`config.mk`:
```
export PLATFORM = ihp-sg13g2
export DESIGN_NAME = ps2_cmd_sequencer
export DESIGN_NICKNAME = d
export VERILOG_FILES = /design/src/rtl/ps2_cmd_sequencer_pkg.sv /design/src/rtl/ps2_cmd_sequencer_rr_arbiter.sv /design/src/rtl/ps2_cmd_sequencer.sv
export SDC_FILE = /design/constraint.sdc
export NUM_CORES = 1
export LEC_CHECK = 0
export BUFFER_PORTS_ARGS = -buffer_cell sg13g2_buf_4
export CAP_MARGIN = 20
export CORE_MARGIN = 22
export CORE_UTILIZATION = 55
export DETAILED_ROUTE_END_ITERATION = 16
export GPL_TIMING_DRIVEN = 0
export PLACE_DENSITY = 0.89
export SLEW_MARGIN = 20
export SYNTH_ARGS = -nofsm -noshare
export SYNTH_HDL_FRONTEND = slang
export SYNTH_SLANG_ARGS = --single-unit
```
`constraint.sdc`:
```
create_clock -name CLOCK_50 -period 3.7 [get_ports CLOCK_50]
set_input_delay 0.185 -clock CLOCK_50 [delete_from_list [all_inputs] [get_ports CLOCK_50]]
set_output_delay 0.185 -clock CLOCK_50 [all_outputs]
set_load 0.03 [all_outputs]
```
`src/rtl/ps2_cmd_sequencer_pkg.sv`:
```
// Shared PS/2 byte codes, sequencer state encoding and small helpers for the
// keyboard command sequencer and its arbiter.
package ps2_cmd_sequencer_pkg;

    localparam logic [7:0] PS2_ACK       = 8'hFA;
    localparam logic [7:0] PS2_RESEND    = 8'hFE;
    localparam logic [7:0] PS2_BAT_OK    = 8'hAA;
    localparam logic [7:0] PS2_SET_LEDS  = 8'hED;
    localparam logic [7:0] PS2_RESET     = 8'hFF;
    localparam logic [7:0] PS2_TYPEMATIC = 8'hF3;
    localparam logic [7:0] PS2_BREAK     = 8'hF0;

    typedef enum logic [2:0] {
        StIdle,
        StSend,
        StWaitAck,
        StDone,
        StErr
    } seq_state_e;

    // Bytes the keyboard uses to answer a host command.
    function automatic logic is_handshake(input logic [7:0] b);
        return (b == PS2_ACK) || (b == PS2_RESEND);
    endfunction

endpackage

```
`src/rtl/ps2_cmd_sequencer_rr_arbiter.sv`:
```
// Round-robin arbiter: combinational grant starting at a registered pointer;
// the pointer moves past the winner whenever a grant is taken.
module ps2_cmd_sequencer_rr_arbiter #(
    parameter int unsigned N    = 2,
    parameter int unsigned IdxW = (N > 1) ? $clog2(N) : 1
) (
    input  logic            CLOCK_50,
    input  logic            reset,
    input  logic [N-1:0]    req,
    input  logic            advance,
    output logic [N-1:0]    grant,
    output logic [IdxW-1:0] grant_idx,
    output logic            any
);

    logic [IdxW-1:0] ptr_q;

    always_comb begin
        grant     = '0;
        grant_idx = '0;
        any       = 1'b0;
        for (int unsigned i = 0; i < N; i++) begin
            logic [IdxW-1:0] cand;
            cand = IdxW'((32'(ptr_q) + i) % N);
            if (!any && req[cand]) begin
                any         = 1'b1;
                grant[cand] = 1'b1;
                grant_idx   = cand;
            end
        end
    end

    always_ff @(posedge CLOCK_50 or posedge reset) begin
        if (reset) begin
            ptr_q <= '0;
        end else if (advance && any) begin
            ptr_q <= (grant_idx == IdxW'(N - 1)) ? '0 : grant_idx + 1'b1;
        end
    end

endmodule

```
`src/rtl/ps2_cmd_sequencer.sv`:
```
// Shares the PS/2 host-to-device command path between several requesters, waits for
// ACK after every byte, retries on RESEND and forwards everything else as scan codes.
module ps2_cmd_sequencer
    import ps2_cmd_sequencer_pkg::*;
#(
    parameter int unsigned NUM_REQ     = 2,
    parameter int unsigned ACK_TIMEOUT = 2_500_000,
    parameter int unsigned MAX_RETRY   = 3
) (
    input  logic                 CLOCK_50,
    input  logic                 reset,
    input  logic [NUM_REQ-1:0]   req,
    input  logic [8*NUM_REQ-1:0] req_cmd,
    input  logic [8*NUM_REQ-1:0] req_arg,
    input  logic [NUM_REQ-1:0]   req_has_arg,
    output logic [NUM_REQ-1:0]   req_grant,
    output logic [NUM_REQ-1:0]   req_done,
    output logic [NUM_REQ-1:0]   req_err,
    output logic                 busy,
    output logic [7:0]           the_command,
    output logic                 send_command,
    input  logic                 command_was_sent,
    input  logic                 error_communication_timed_out,
    input  logic [7:0]           received_data,
    input  logic                 received_data_en,
    output logic [7:0]           scan_data,
    output logic                 scan_data_en
);

    localparam int unsigned IdxW   = (NUM_REQ > 1) ? $clog2(NUM_REQ) : 1;
    localparam int unsigned TimerW = (ACK_TIMEOUT > 1) ? $clog2(ACK_TIMEOUT) : 1;
    localparam int unsigned RetryW = (MAX_RETRY > 0) ? $clog2(MAX_RETRY + 1) : 1;
    localparam logic [TimerW-1:0] TimeoutLast = TimerW'(ACK_TIMEOUT - 1);

    seq_state_e          state_q;
    logic [IdxW-1:0]     idx_q;
    logic [7:0]          arg_q;
    logic                has_arg_q;
    logic                on_arg_q;
    logic [RetryW-1:0]   retry_q;
    logic [TimerW-1:0]   timer_q;

    logic [NUM_REQ-1:0]  arb_grant;
    logic [IdxW-1:0]     arb_idx;
    logic                arb_any;
    logic [NUM_REQ-1:0]  owner;
    logic                rx_ack;
    logic                rx_resend;
    logic                consume;

    ps2_cmd_sequencer_rr_arbiter #(
        .N    (NUM_REQ),
        .IdxW (IdxW)
    ) u_arb (
        .CLOCK_50  (CLOCK_50),
        .reset     (reset),
        .req       (req),
        .advance   (state_q == StIdle),
        .grant     (arb_grant),
        .grant_idx (arb_idx),
        .any       (arb_any)
    );

    assign owner     = NUM_REQ'(1) << idx_q;
    assign rx_ack    = received_data_en && (received_data == PS2_ACK);
    assign rx_resend = received_data_en && (received_data == PS2_RESEND);
    // Handshake bytes belong to us only once the byte is on the wire; before that
    // they are ordinary scan codes.
    assign consume   = is_handshake(received_data) &&
                       (state_q inside {StWaitAck, StDone, StErr});

    always_ff @(posedge CLOCK_50 or posedge reset) begin
        if (reset) begin
            state_q      <= StIdle;
            idx_q        <= '0;
            arg_q        <= '0;
            has_arg_q    <= 1'b0;
            on_arg_q     <= 1'b0;
            retry_q      <= '0;
            timer_q      <= '0;
            req_grant    <= '0;
            req_done     <= '0;
            req_err      <= '0;
            busy         <= 1'b0;
            the_command  <= 8'h00;
            send_command <= 1'b0;
            scan_data    <= 8'h00;
            scan_data_en <= 1'b0;
        end else begin
            req_grant    <= '0;
            req_done     <= '0;
            req_err      <= '0;
            scan_data_en <= received_data_en && !consume;
            if (received_data_en && !consume) begin
                scan_data <= received_data;
            end

            unique case (state_q)
                StIdle: begin
                    if (arb_any) begin
                        req_grant    <= arb_grant;
                        idx_q        <= arb_idx;
                        the_command  <= req_cmd[8*arb_idx +: 8];
                        arg_q        <= req_arg[8*arb_idx +: 8];
                        has_arg_q    <= req_has_arg[arb_idx];
                        on_arg_q     <= 1'b0;
                        retry_q      <= '0;
                        busy         <= 1'b1;
                        send_command <= 1'b1;
                        state_q      <= StSend;
                    end
                end
                StSend: begin
                    if (error_communication_timed_out) begin
                        send_command <= 1'b0;
                        req_err      <= owner;
                        state_q      <= StErr;
                    end else if (command_was_sent) begin
                        send_command <= 1'b0;
                        timer_q      <= '0;
                        state_q      <= StWaitAck;
                    end
                end
                StWaitAck: begin
                    if (rx_ack) begin
                        if (!on_arg_q && has_arg_q) begin
                            on_arg_q     <= 1'b1;
                            retry_q      <= '0;
                            the_command  <= arg_q;
                            send_command <= 1'b1;
                            state_q      <= StSend;
                        end else begin
                            req_done <= owner;
                            state_q  <= StDone;
                        end
                    end else if (rx_resend) begin
                        // Incremented count would exceed the limit: give up on this byte.
                        if (retry_q == RetryW'(MAX_RETRY)) begin
                            req_err <= owner;
                            state_q <= StErr;
                        end else begin
                            retry_q      <= retry_q + 1'b1;
                            send_command <= 1'b1;
                            state_q      <= StSend;
                        end
                    end else if (timer_q == TimeoutLast) begin
                        req_err <= owner;
                        state_q <= StErr;
                    end else begin
                        timer_q <= timer_q + 1'b1;
                    end
                end
                StDone, StErr: begin
                    busy    <= 1'b0;
                    state_q <= StIdle;
                end
                default: state_q <= StIdle;
            endcase
        end
    end

endmodule

```
==> results of run 1 <==
-- synth_stat cells --
| master | instances | share of area (%) |
|---|---|---|
| nand4_1 | 11 | 2.0 |
| inv_1 | 18 | 1.6 |
| xor2_1 | 2 | 0.48 |
| nor3_1 | 9 | 1.4 |
| buf_1 | 10 | 1.2 |
| nand2b_1 | 5 | 0.75 |
| xnor2_1 | 1 | 0.24 |
| and3_1 | 1 | 0.21 |
| buf_4 | 2 | 0.48 |
| dfrbpq_1 | 64 | 52 |
| mux2_1 | 53 | 16 |
| nor2_1 | 31 | 3.7 |
| nand3b_1 | 5 | 1.1 |
| a221oi_1 | 2 | 0.48 |
| nand2_2 | 1 | 0.18 |
| nor2b_1 | 9 | 1.4 |
| o21ai_1 | 26 | 3.9 |
| a21oi_1 | 13 | 2.0 |
| nor4_2 | 3 | 1.1 |
| and4_1 | 1 | 0.24 |
| buf_2 | 2 | 0.30 |
| or2_1 | 2 | 0.30 |
| a21o_1 | 12 | 2.5 |
| nand2_1 | 14 | 1.7 |
| nor4_1 | 5 | 0.90 |
| or3_1 | 1 | 0.21 |
| or4_1 | 3 | 0.72 |
| and2_1 | 10 | 1.5 |
| nand3_1 | 9 | 1.4 |
-- how the worst min path moves through the flow --
| stage | start | to | slack (ns) | cells after the start |
|---|---|---|---|---|
| 6_report | received_data[6] | scan_data[6] | 0.06 | 2 |
| 5_1_grt | received_data[6] | scan_data[6] | 0.03 | 2 |
| 2_1_floorplan | idx_q | req_done[0] | 0.25 | 1 |
| 3_3_place_gp | timer_q[10] | timer_q[10] | 0.29 | 2 |
| 3_5_place_dp | timer_q[10] | timer_q[10] | 0.30 | 2 |
| 4_1_cts | received_data[6] | scan_data[6] | 0.04 | 2 |
-- flip-flops by register name, summed over array words and instances (netlist names) --
| name | count |
|---|---|
| arg_q | 8 |
| busy | 1 |
| has_arg_q | 1 |
| idx_q | 1 |
| on_arg_q | 1 |
| req_done | 2 |
| req_err | 2 |
| req_grant | 2 |
| retry_q | 2 |
| scan_data | 8 |
| scan_data_en | 1 |
| send_command | 1 |
| state_q | 3 |
| the_command | 8 |
| timer_q | 22 |
| u_arb.ptr_q | 1 |
-- critical path: stages, from the launching register on --
cell and delay, ns:
dfrbpq_1 0.25, nand4_1 0.27, or2_1 0.20, or4_1 0.24
nand3b_1 0.08, buf_2 0.11, buf_1 0.18, buf_4 0.16
buf_1 0.17, o21ai_1 0.13, o21ai_1 0.08
-- stage by stage --
stage | cells | hold slack [ns] | utilization (%)
after floorplan | 325 | 0.2540 | -
after global placement | 398 | 0.2914 | 66.56
after detailed placement | 422 | 0.2999 | 68.20
after CTS | 439 | 0.04169 | 71.89
after global routing | 439 | 0.02570 | 71.89
final | 439 | 0.05744 | 71.89
-- final cells by class --
cell class,count,area (µm²),share of cell area [%]
clock buffers,17,391.9,5.128
plain buffers,14,119.8,1.567
inverters,18,97.98,1.282
repair buffers,97,1234,16.14
flip-flops and latches,64,3135,41.03
multi-input cells,229,2664,34.85
-- placed cells by master (no fill, tap or decap), drive strengths merged, types with 10 or more instances in the layout --
cell,instances
a21oi,13
nand2,15
o21ai,26
inv,18
buf,128
mux2,53
and2,10
nor2,31
dfrbpq,64
nand4,11
a21o,12
-- power groups by stage --
stage / Combinational, mW / Sequential (mW) / Clock [mW]
4_1_cts: 0.673 / 1.24 / 0.516
3_3_place_gp: 0.618 / 1.24 / 0
3_5_place_dp: 0.669 / 1.25 / 0
6_report: 0.670 / 1.24 / 0.507
2_1_floorplan: 0.366 / 1.29 / 0
5_1_grt: 0.724 / 1.25 / 0.539
-- metal layers --
metal	part of all wire [%]	track usage (%)
Metal2	56	22.67
Metal3	40	10.96
Metal4	4.0	0.1484
Metal5	0	0
-- cell families after synthesis --
| logic type | after synthesis | share of synthesized area (%) |
|---|---|---|
| multiplexers | 53 | 15.98 |
| buffers and inverters | 32 | 3.619 |
| AO/OA/AOI/OAI | 53 | 8.896 |
| flip-flops | 64 | 52.11 |
| AND/OR/NAND/NOR | 120 | 18.67 |
| XOR/XNOR | 3 | 0.7238 |
==> impl_metrics.tcl, run 1 <==
set metrics [dict create \
    outcome "finished, violations left" \
    violations "max-fanout violations" \
    power_density_nw_per_um2 316.0 \
    ys_seq_area_share_pct 52.11 \
    pwr-share-seq_pct 51.3 \
    drt_wl_total_um 12520 \
    nNetsFinal 490 \
    synth.yosys.warnings 1 \
    rows 27 \
    drc_errors 0 \
    min_period_ns 2.027 \
    antenna_found_initial 0 \
    syn_inst 325 \
    place_area_um2 7250 \
    grt_overflow 0 \
    ios 74 \
    synth_area_um2 6017 \
    r2r_start "timer_q[0]" \
    postCtsResizedCells 0 \
    routed_via_density 6.478 \
    dieArea_um2 22080 \
    clockRootBuffer "buf_4" \
    worstSetupEndpointType "register" \
    grt_pass1_wl_um 19370 \
    wl_metal2_um 7057 \
    h-tree-depth 4 \
    setup_tns_ns 0 \
    syn_nets 374 \
    worstPathMaxFanout 8 \
    min_path_type "primary input to register" \
    taps 0 \
    port_buffers 73 \
    fillers 458 \
    clk_latency_ns 0.33 \
    synth-seq-cells 64 \
    clockPowerShare_pct 21.0 \
    crit_end "timer_q[2]" \
    hold_violations 0 \
    synth_cell_types 29 \
    rsz0062_at_grt "false" \
    area_growth_pct 27.02 \
    grt_max_degree 17 \
    die_h_um 148.6 \
    fmax_ghz 0.4933 \
    pwr-share-comb_pct 27.7 \
    setup_ws_ns 1.673 \
    place_ws_ns 1.764 \
    totalPowerFinal_mw 2.415 \
    first_global_vias 2805 \
    finalMaxSlewViolations 0 \
    hpwl_um 9996 \
    p_int_mw 1.827 \
    timing.rr.end "timer_q[2]" \
    drv_cap 0 \
    wl_per_cell_um 28.51 \
    cts.clk_slew.worst_paths_ns 0.03 \
    vdd_drop_max_mv 2.357 \
    cts_buffer_depth 2 \
    num_vias 2844 \
    drt_iter0_drc 141 \
    wl_metal3_um 4961 \
    drv_fanout 1 \
    fin_crit_sh_pct 54.79 \
    initial_core_util_pct 56.60 \
    numCtsBuffers 17 \
    ctsHoldBuffers 0 \
    drive_gt1_share_pct 22.32 \
    tightest_slew_ns 0.3378 \
    clock_sinks 64 \
    wl_metal4_um 498 \
    core_um2 10630 \
    cts_tree "done" \
    startpoint_type "register" \
    setup_viol 0 \
    dr.pass1.iters 4 \
    cp-startpoint "timer_q[0]" \
    crit_type "register to register" \
    switchingPower_uw 588.0 \
    arrival_ns 2.21 \
    sw_frac_of_total_pct 24.35 \
    gp_congestion 0.5199 \
    power_leakage_nw 248.4 \
    avgSynthCellArea_um2 18.51 \
    stdcell_area_um2 7642 \
    detail-route-antenna-nets 0 \
    gr-usage-all-layers_pct 8.066 \
    finClkSkew_ns 0.006279 \
    rrSetupSlack_ns 1.67 \
    reg2reg_depth 10 \
    required_ns 3.89 \
    postCtsSetupRepairBufs 0 \
    n_antenna_cell 0 \
    maxSlewHeadroom_pct 86.53 \
    die_w_um 148.6 \
]
(Power assumes the default switching activity.)
==> run 2: changes to the inputs <==
CORE_UTILIZATION = 50   (was 55)
PLACE_DENSITY = 0.86   (was 0.89)
clock period = 1.7 ns   (was 3.7 ns; I/O delays follow)
==> impl_metrics.tcl, run 2 (synthesized netlist as in run 1, its figures left out) <==
set metrics [dict create \
    clockRootBuffer "buf_4" \
    gr-usage-all-layers_pct 8.132 \
    min_to "arg_q[3]" \
    grt_overflow 0 \
    taps 0 \
    setup_tns_ns 0 \
    dieArea_um2 23620 \
    fmax_ghz 0.5986 \
    wl_per_cell_um 30.39 \
    timing.rr.end "timer_q[2]" \
    routed_via_density 6.358 \
    area_growth_pct 32.60 \
    power_leakage_nw 295.9 \
    cts.clk_slew.worst_paths_ns 0.03 \
    crit_type "register to register" \
    rows 28 \
    setup_viol 0 \
    fin_crit_sh_pct 98.26 \
    cts_tree "done" \
    maxSlewHeadroom_pct 86.84 \
    die_w_um 153.7 \
    core_um2 11580 \
    clk_latency_ns 0.33 \
    drv_cap 0 \
    numCtsBuffers 17 \
    first_global_vias 2877 \
    layout_common_cells "buf_4, dfrbpq_1, mux2_1" \
    num_vias 2931 \
    h-tree-depth 4 \
    seq_area_um2 3141 \
    nNetsFinal 512 \
    layout.cells.non_filler 461 \
    outcome "finished, violations left" \
    cts_buffer_depth 2 \
    hpwl_um 10240 \
    n_antenna_cell 0 \
    largest_reg_flops 22 \
    fillers 500 \
    violations "max-fanout violations" \
    rrSetupSlack_ns 0.03 \
    vdd_drop_max_mv 13.63 \
    slowest_delay_ns 0.25 \
    hp-start "req_arg[3]" \
    drv_fanout 1 \
    r2r_start "timer_q[3]" \
    hold_depth 3 \
    drt_wl_total_um 14010 \
    clock_sinks 64 \
    cp_common_cell "buf_4" \
    finalMaxSlewViolations 0 \
    dp_cells 421 \
    grt_pass1_wl_um 21060 \
    min_path_type "primary input to register" \
    reg2reg_depth 10 \
    detail-route-antenna-nets 0 \
    ios 74 \
    grt_max_degree 17 \
    initial_core_util_pct 51.94 \
    multi_input_area_um2 2689 \
    dr.pass1.iters 4 \
    power_density_nw_per_um2 672.1 \
    worstSetupEndpointType "register" \
    layout_commonest_cell "buf_4" \
    gp_congestion 0.5303 \
    startpoint_type "register" \
    die_h_um 153.7 \
    worstPathCellList "nand4_1 > or2_1 > or4_1 > nand3b_1 > buf_2 > buf_4 > buf_4 > buf_4 > o21ai_1 > o21ai_1" \
    cpMaxStageDelayCell "or4_1" \
    hold_violations 0 \
    port_buffers 73 \
    tightest_slew_ns 0.3301 \
    arrival_ns 1.86 \
    worstPathMaxFanout 8 \
    top_register "timer_q" \
    drc_errors 0 \
    drt_iter0_drc 220 \
    antenna_found_initial 0 \
    min_period_ns 1.670 \
    drive_gt1_share_pct 24.08 \
    finClkSkew_ns 0.003782 \
    required_ns 1.89 \
]
## run 2: metal layers
layer   GRT usage, %  routed length [µm]  vias up
Metal2         23.43                8258     1353
Metal3         10.70                5179      101
Metal4             0                 555        2
Metal5             0                  16        -
Metal1             -                   -     1475
## run 2: worst max-delay path by stage
stage	from	end	slack (ns)	cells past startpoint
floorplan	reset	arg_q[0]	0.29	1
global placement	reset	scan_data[6]	-0.15	2
detailed placement	timer_q[0]	timer_q[2]	-0.28	10
CTS	timer_q[5]	timer_q[2]	0.006	10
global route	timer_q[12]	timer_q[2]	-0.06	10
finish	timer_q[3]	timer_q[2]	0.03	10
## run 2: repair_timing
| action | in CTS | in global routing |
|---|---|---|
| hold buffers | 13 | 0 |
| setup buffers | 3 | 7 |
| pin swaps | 5 | 8 |
| endpoints found under the hold margin | 11 | 0 |
| gates resized for setup | 6 | 10 |
| setup endpoints to repair | 14 | 14 |
## run 2: where the power goes
part	switching (mW)	total, mW	internal, mW
clock	0.409	1.12	0.708
sequential	0.159	2.70	2.54
combinational	0.758	1.54	0.782
## run 2: final cells by class
cell class	count	area share, %
timing repair buffer	119	19.29
inverter	18	1.228
buffer	14	1.501
sequential	64	39.37
clock buffer	17	4.912
multi-input combinational	229	33.70
## run 2: stage by stage
stage	hold WS [ns]	total power, mW	setup slack (ns)	utilization [%]	instance area [µm²]
6_report	0.04481	5.362	0.02951	68.88	7978
5_1_grt	0.01887	5.577	-0.05958	68.88	7978
4_1_cts	0.02650	5.328	0.005991	68.08	7885
3_5_place_dp	0.2838	4.160	-0.2847	62.53	7243
3_3_place_gp	0.2752	4.047	-0.1490	61.09	7076
2_1_floorplan	0.2142	3.613	0.2862	-	6017
## run 2: critical path, delay by kind of cell (launching register included)
kind | cells | cell delay, ns
AO/OA/AOI/OAI | 2 | 0.19
buffers and inverters | 4 | 0.45
flip-flops | 1 | 0.21
AND/OR/NAND/NOR | 4 | 0.68
==> run 3: changes to the inputs <==
PLACE_DENSITY = 0.88   (was 0.86)
==> impl_metrics.tcl, run 3 (synthesized netlist as in run 1, its figures left out) <==
set metrics [dict create \
    num_vias 2946 \
    worstSetupEndpointType "register" \
    first_global_vias 2965 \
    place_area_um2 7250 \
    numCtsBuffers 17 \
    worstPathCellList "and2_1 > nand4_1 > or4_1 > nand3b_1 > buf_2 > buf_4 > buf_4 > buf_4 > o21ai_1 > o21ai_1" \
    drv_cap 0 \
    setup_tns_ns 0 \
    stdcell_area_um2 7958 \
    area_growth_pct 32.27 \
    gr-usage-all-layers_pct 7.882 \
    startpoint_type "register" \
    crit_type "register to register" \
    grt_overflow 0 \
    layout_common_cells "buf_4, dfrbpq_1, mux2_1" \
    dieArea_um2 23620 \
    drt_wl_total_um 13520 \
    min_path_type "primary input to register" \
    fillers 507 \
    fmax_ghz 0.6115 \
    n_antenna_cell 0 \
    hpwl_um 10100 \
    dr.pass1.iters 5 \
    clockRootBuffer "buf_4" \
    cts_tree "done" \
    crit_buf_inv 4 \
    port_buffers 73 \
    detail-route-antenna-nets 0 \
    clk_latency_ns 0.33 \
    drive_gt1_share_pct 24.13 \
    rows 28 \
    maxSlewHeadroom_pct 85.98 \
    drt_iter0_drc 189 \
    nNetsFinal 511 \
    h-tree-depth 4 \
    outcome "finished, violations left" \
    fin_crit_sh_pct 96.20 \
    die_w_um 153.7 \
    wl_per_cell_um 29.40 \
    violations "max-fanout violations" \
    drc_errors 0 \
    finalMaxSlewViolations 0 \
    layout_commonest_cell "buf_4" \
    cts.clk_slew.worst_paths_ns 0.03 \
    routed_via_density 6.404 \
    setup_viol 0 \
    tightest_slew_ns 0.3514 \
    cts_buffer_depth 2 \
    gp_congestion 0.5482 \
    finClkSkew_ns 0.007260 \
    grt_pass1_wl_um 20680 \
    layout.cells.non_filler 460 \
    core_um2 11580 \
    vdd_drop_max_mv 8.057 \
    cp_top_family "simple AND/OR/NAND/NOR gates" \
    initial_core_util_pct 51.94 \
    required_ns 1.88 \
    worstPathMaxFanout 8 \
    die_h_um 153.7 \
    cp_common_cell "buf_4" \
    top_register "timer_q" \
    taps 0 \
    ios 74 \
    grt_max_degree 17 \
    hold_violations 0 \
    largest_reg_flops 22 \
    totalPowerFinal_mw 5.353 \
    slowest_delay_ns 0.26 \
    min_period_ns 1.635 \
    rsz0062_at_grt "true" \
    arrival_ns 1.82 \
    dp_cells 422 \
    drv_fanout 1 \
    clock_sinks 64 \
    antenna_found_initial 0 \
    power_leakage_nw 294.2 \
    cpMaxStageDelayCell "or4_1" \
    power_density_nw_per_um2 672.6 \
]
run 3: path summary, 6_finish.rpt:
path / depth (start not counted) / slack, ns / startpoint / to
worst min register to register: 1 / 0.30 / idx_q / req_done[0]
worst min-delay path: 3 / 0.05 / req_arg[7] / arg_q[7]
min in group asynchronous: 4 / 0.24 / reset / timer_q[2]
max in group asynchronous: 6 / 0.89 / reset / the_command[6]
worst max register to register: 10 / 0.06 / timer_q[17] / timer_q[2]
worst max-delay path: 10 / 0.06 / timer_q[17] / timer_q[2]
run 3: area by class of cell:
cell class	instances	area (µm²)	share of cell area, %
Timing Repair Buffer	118	1517	19.06
Buffer	14	119.8	1.505
Sequential cell	64	3143	39.49
Multi-Input combinational cell	229	2689	33.79
Clock buffer	17	391.9	4.925
Inverter	18	97.98	1.231
run 3: routing by layer:
metal / wire length [µm] / global-route usage, %
Metal2: 7714 / 21.81
Metal3: 5172 / 10.80
Metal5: 0 / 0
Metal4: 637 / 0.3313
run 3: where the power goes:
group | switching (mW) | internal, mW
Combinational | 0.765 | 0.781
Sequential | 0.152 | 2.55
Clock | 0.402 | 0.707
Total | 1.32 | 4.03
run 3: stage by stage:
step                setup WS (ns)  util [%]  hold slack [ns]
detailed placement        -0.2296     62.59           0.2910
global route             -0.02410     68.70          0.02697
CTS                     0.0001179     67.98          0.03888
global placement          -0.1369     61.09           0.2894
finish                    0.06457     68.70          0.05095
floorplan                  0.2862         -           0.2142
run 3: worst register-to-register path, stage by stage, from the launching register on:
cell	delay (ns)
dfrbpq_1	0.20
and2_1	0.15
nand4_1	0.17
or4_1	0.26
nand3b_1	0.08
buf_2	0.11
buf_4	0.12
buf_4	0.11
buf_4	0.11
o21ai_1	0.09
o21ai_1	0.07
run 3: what timing repair did:
action,in CTS,in global routing
gates resized for setup,4,11
pin swaps,5,8
setup endpoints to repair,14,18
hold endpoints to repair,10,0
hold buffers,12,0
setup buffers,4,5
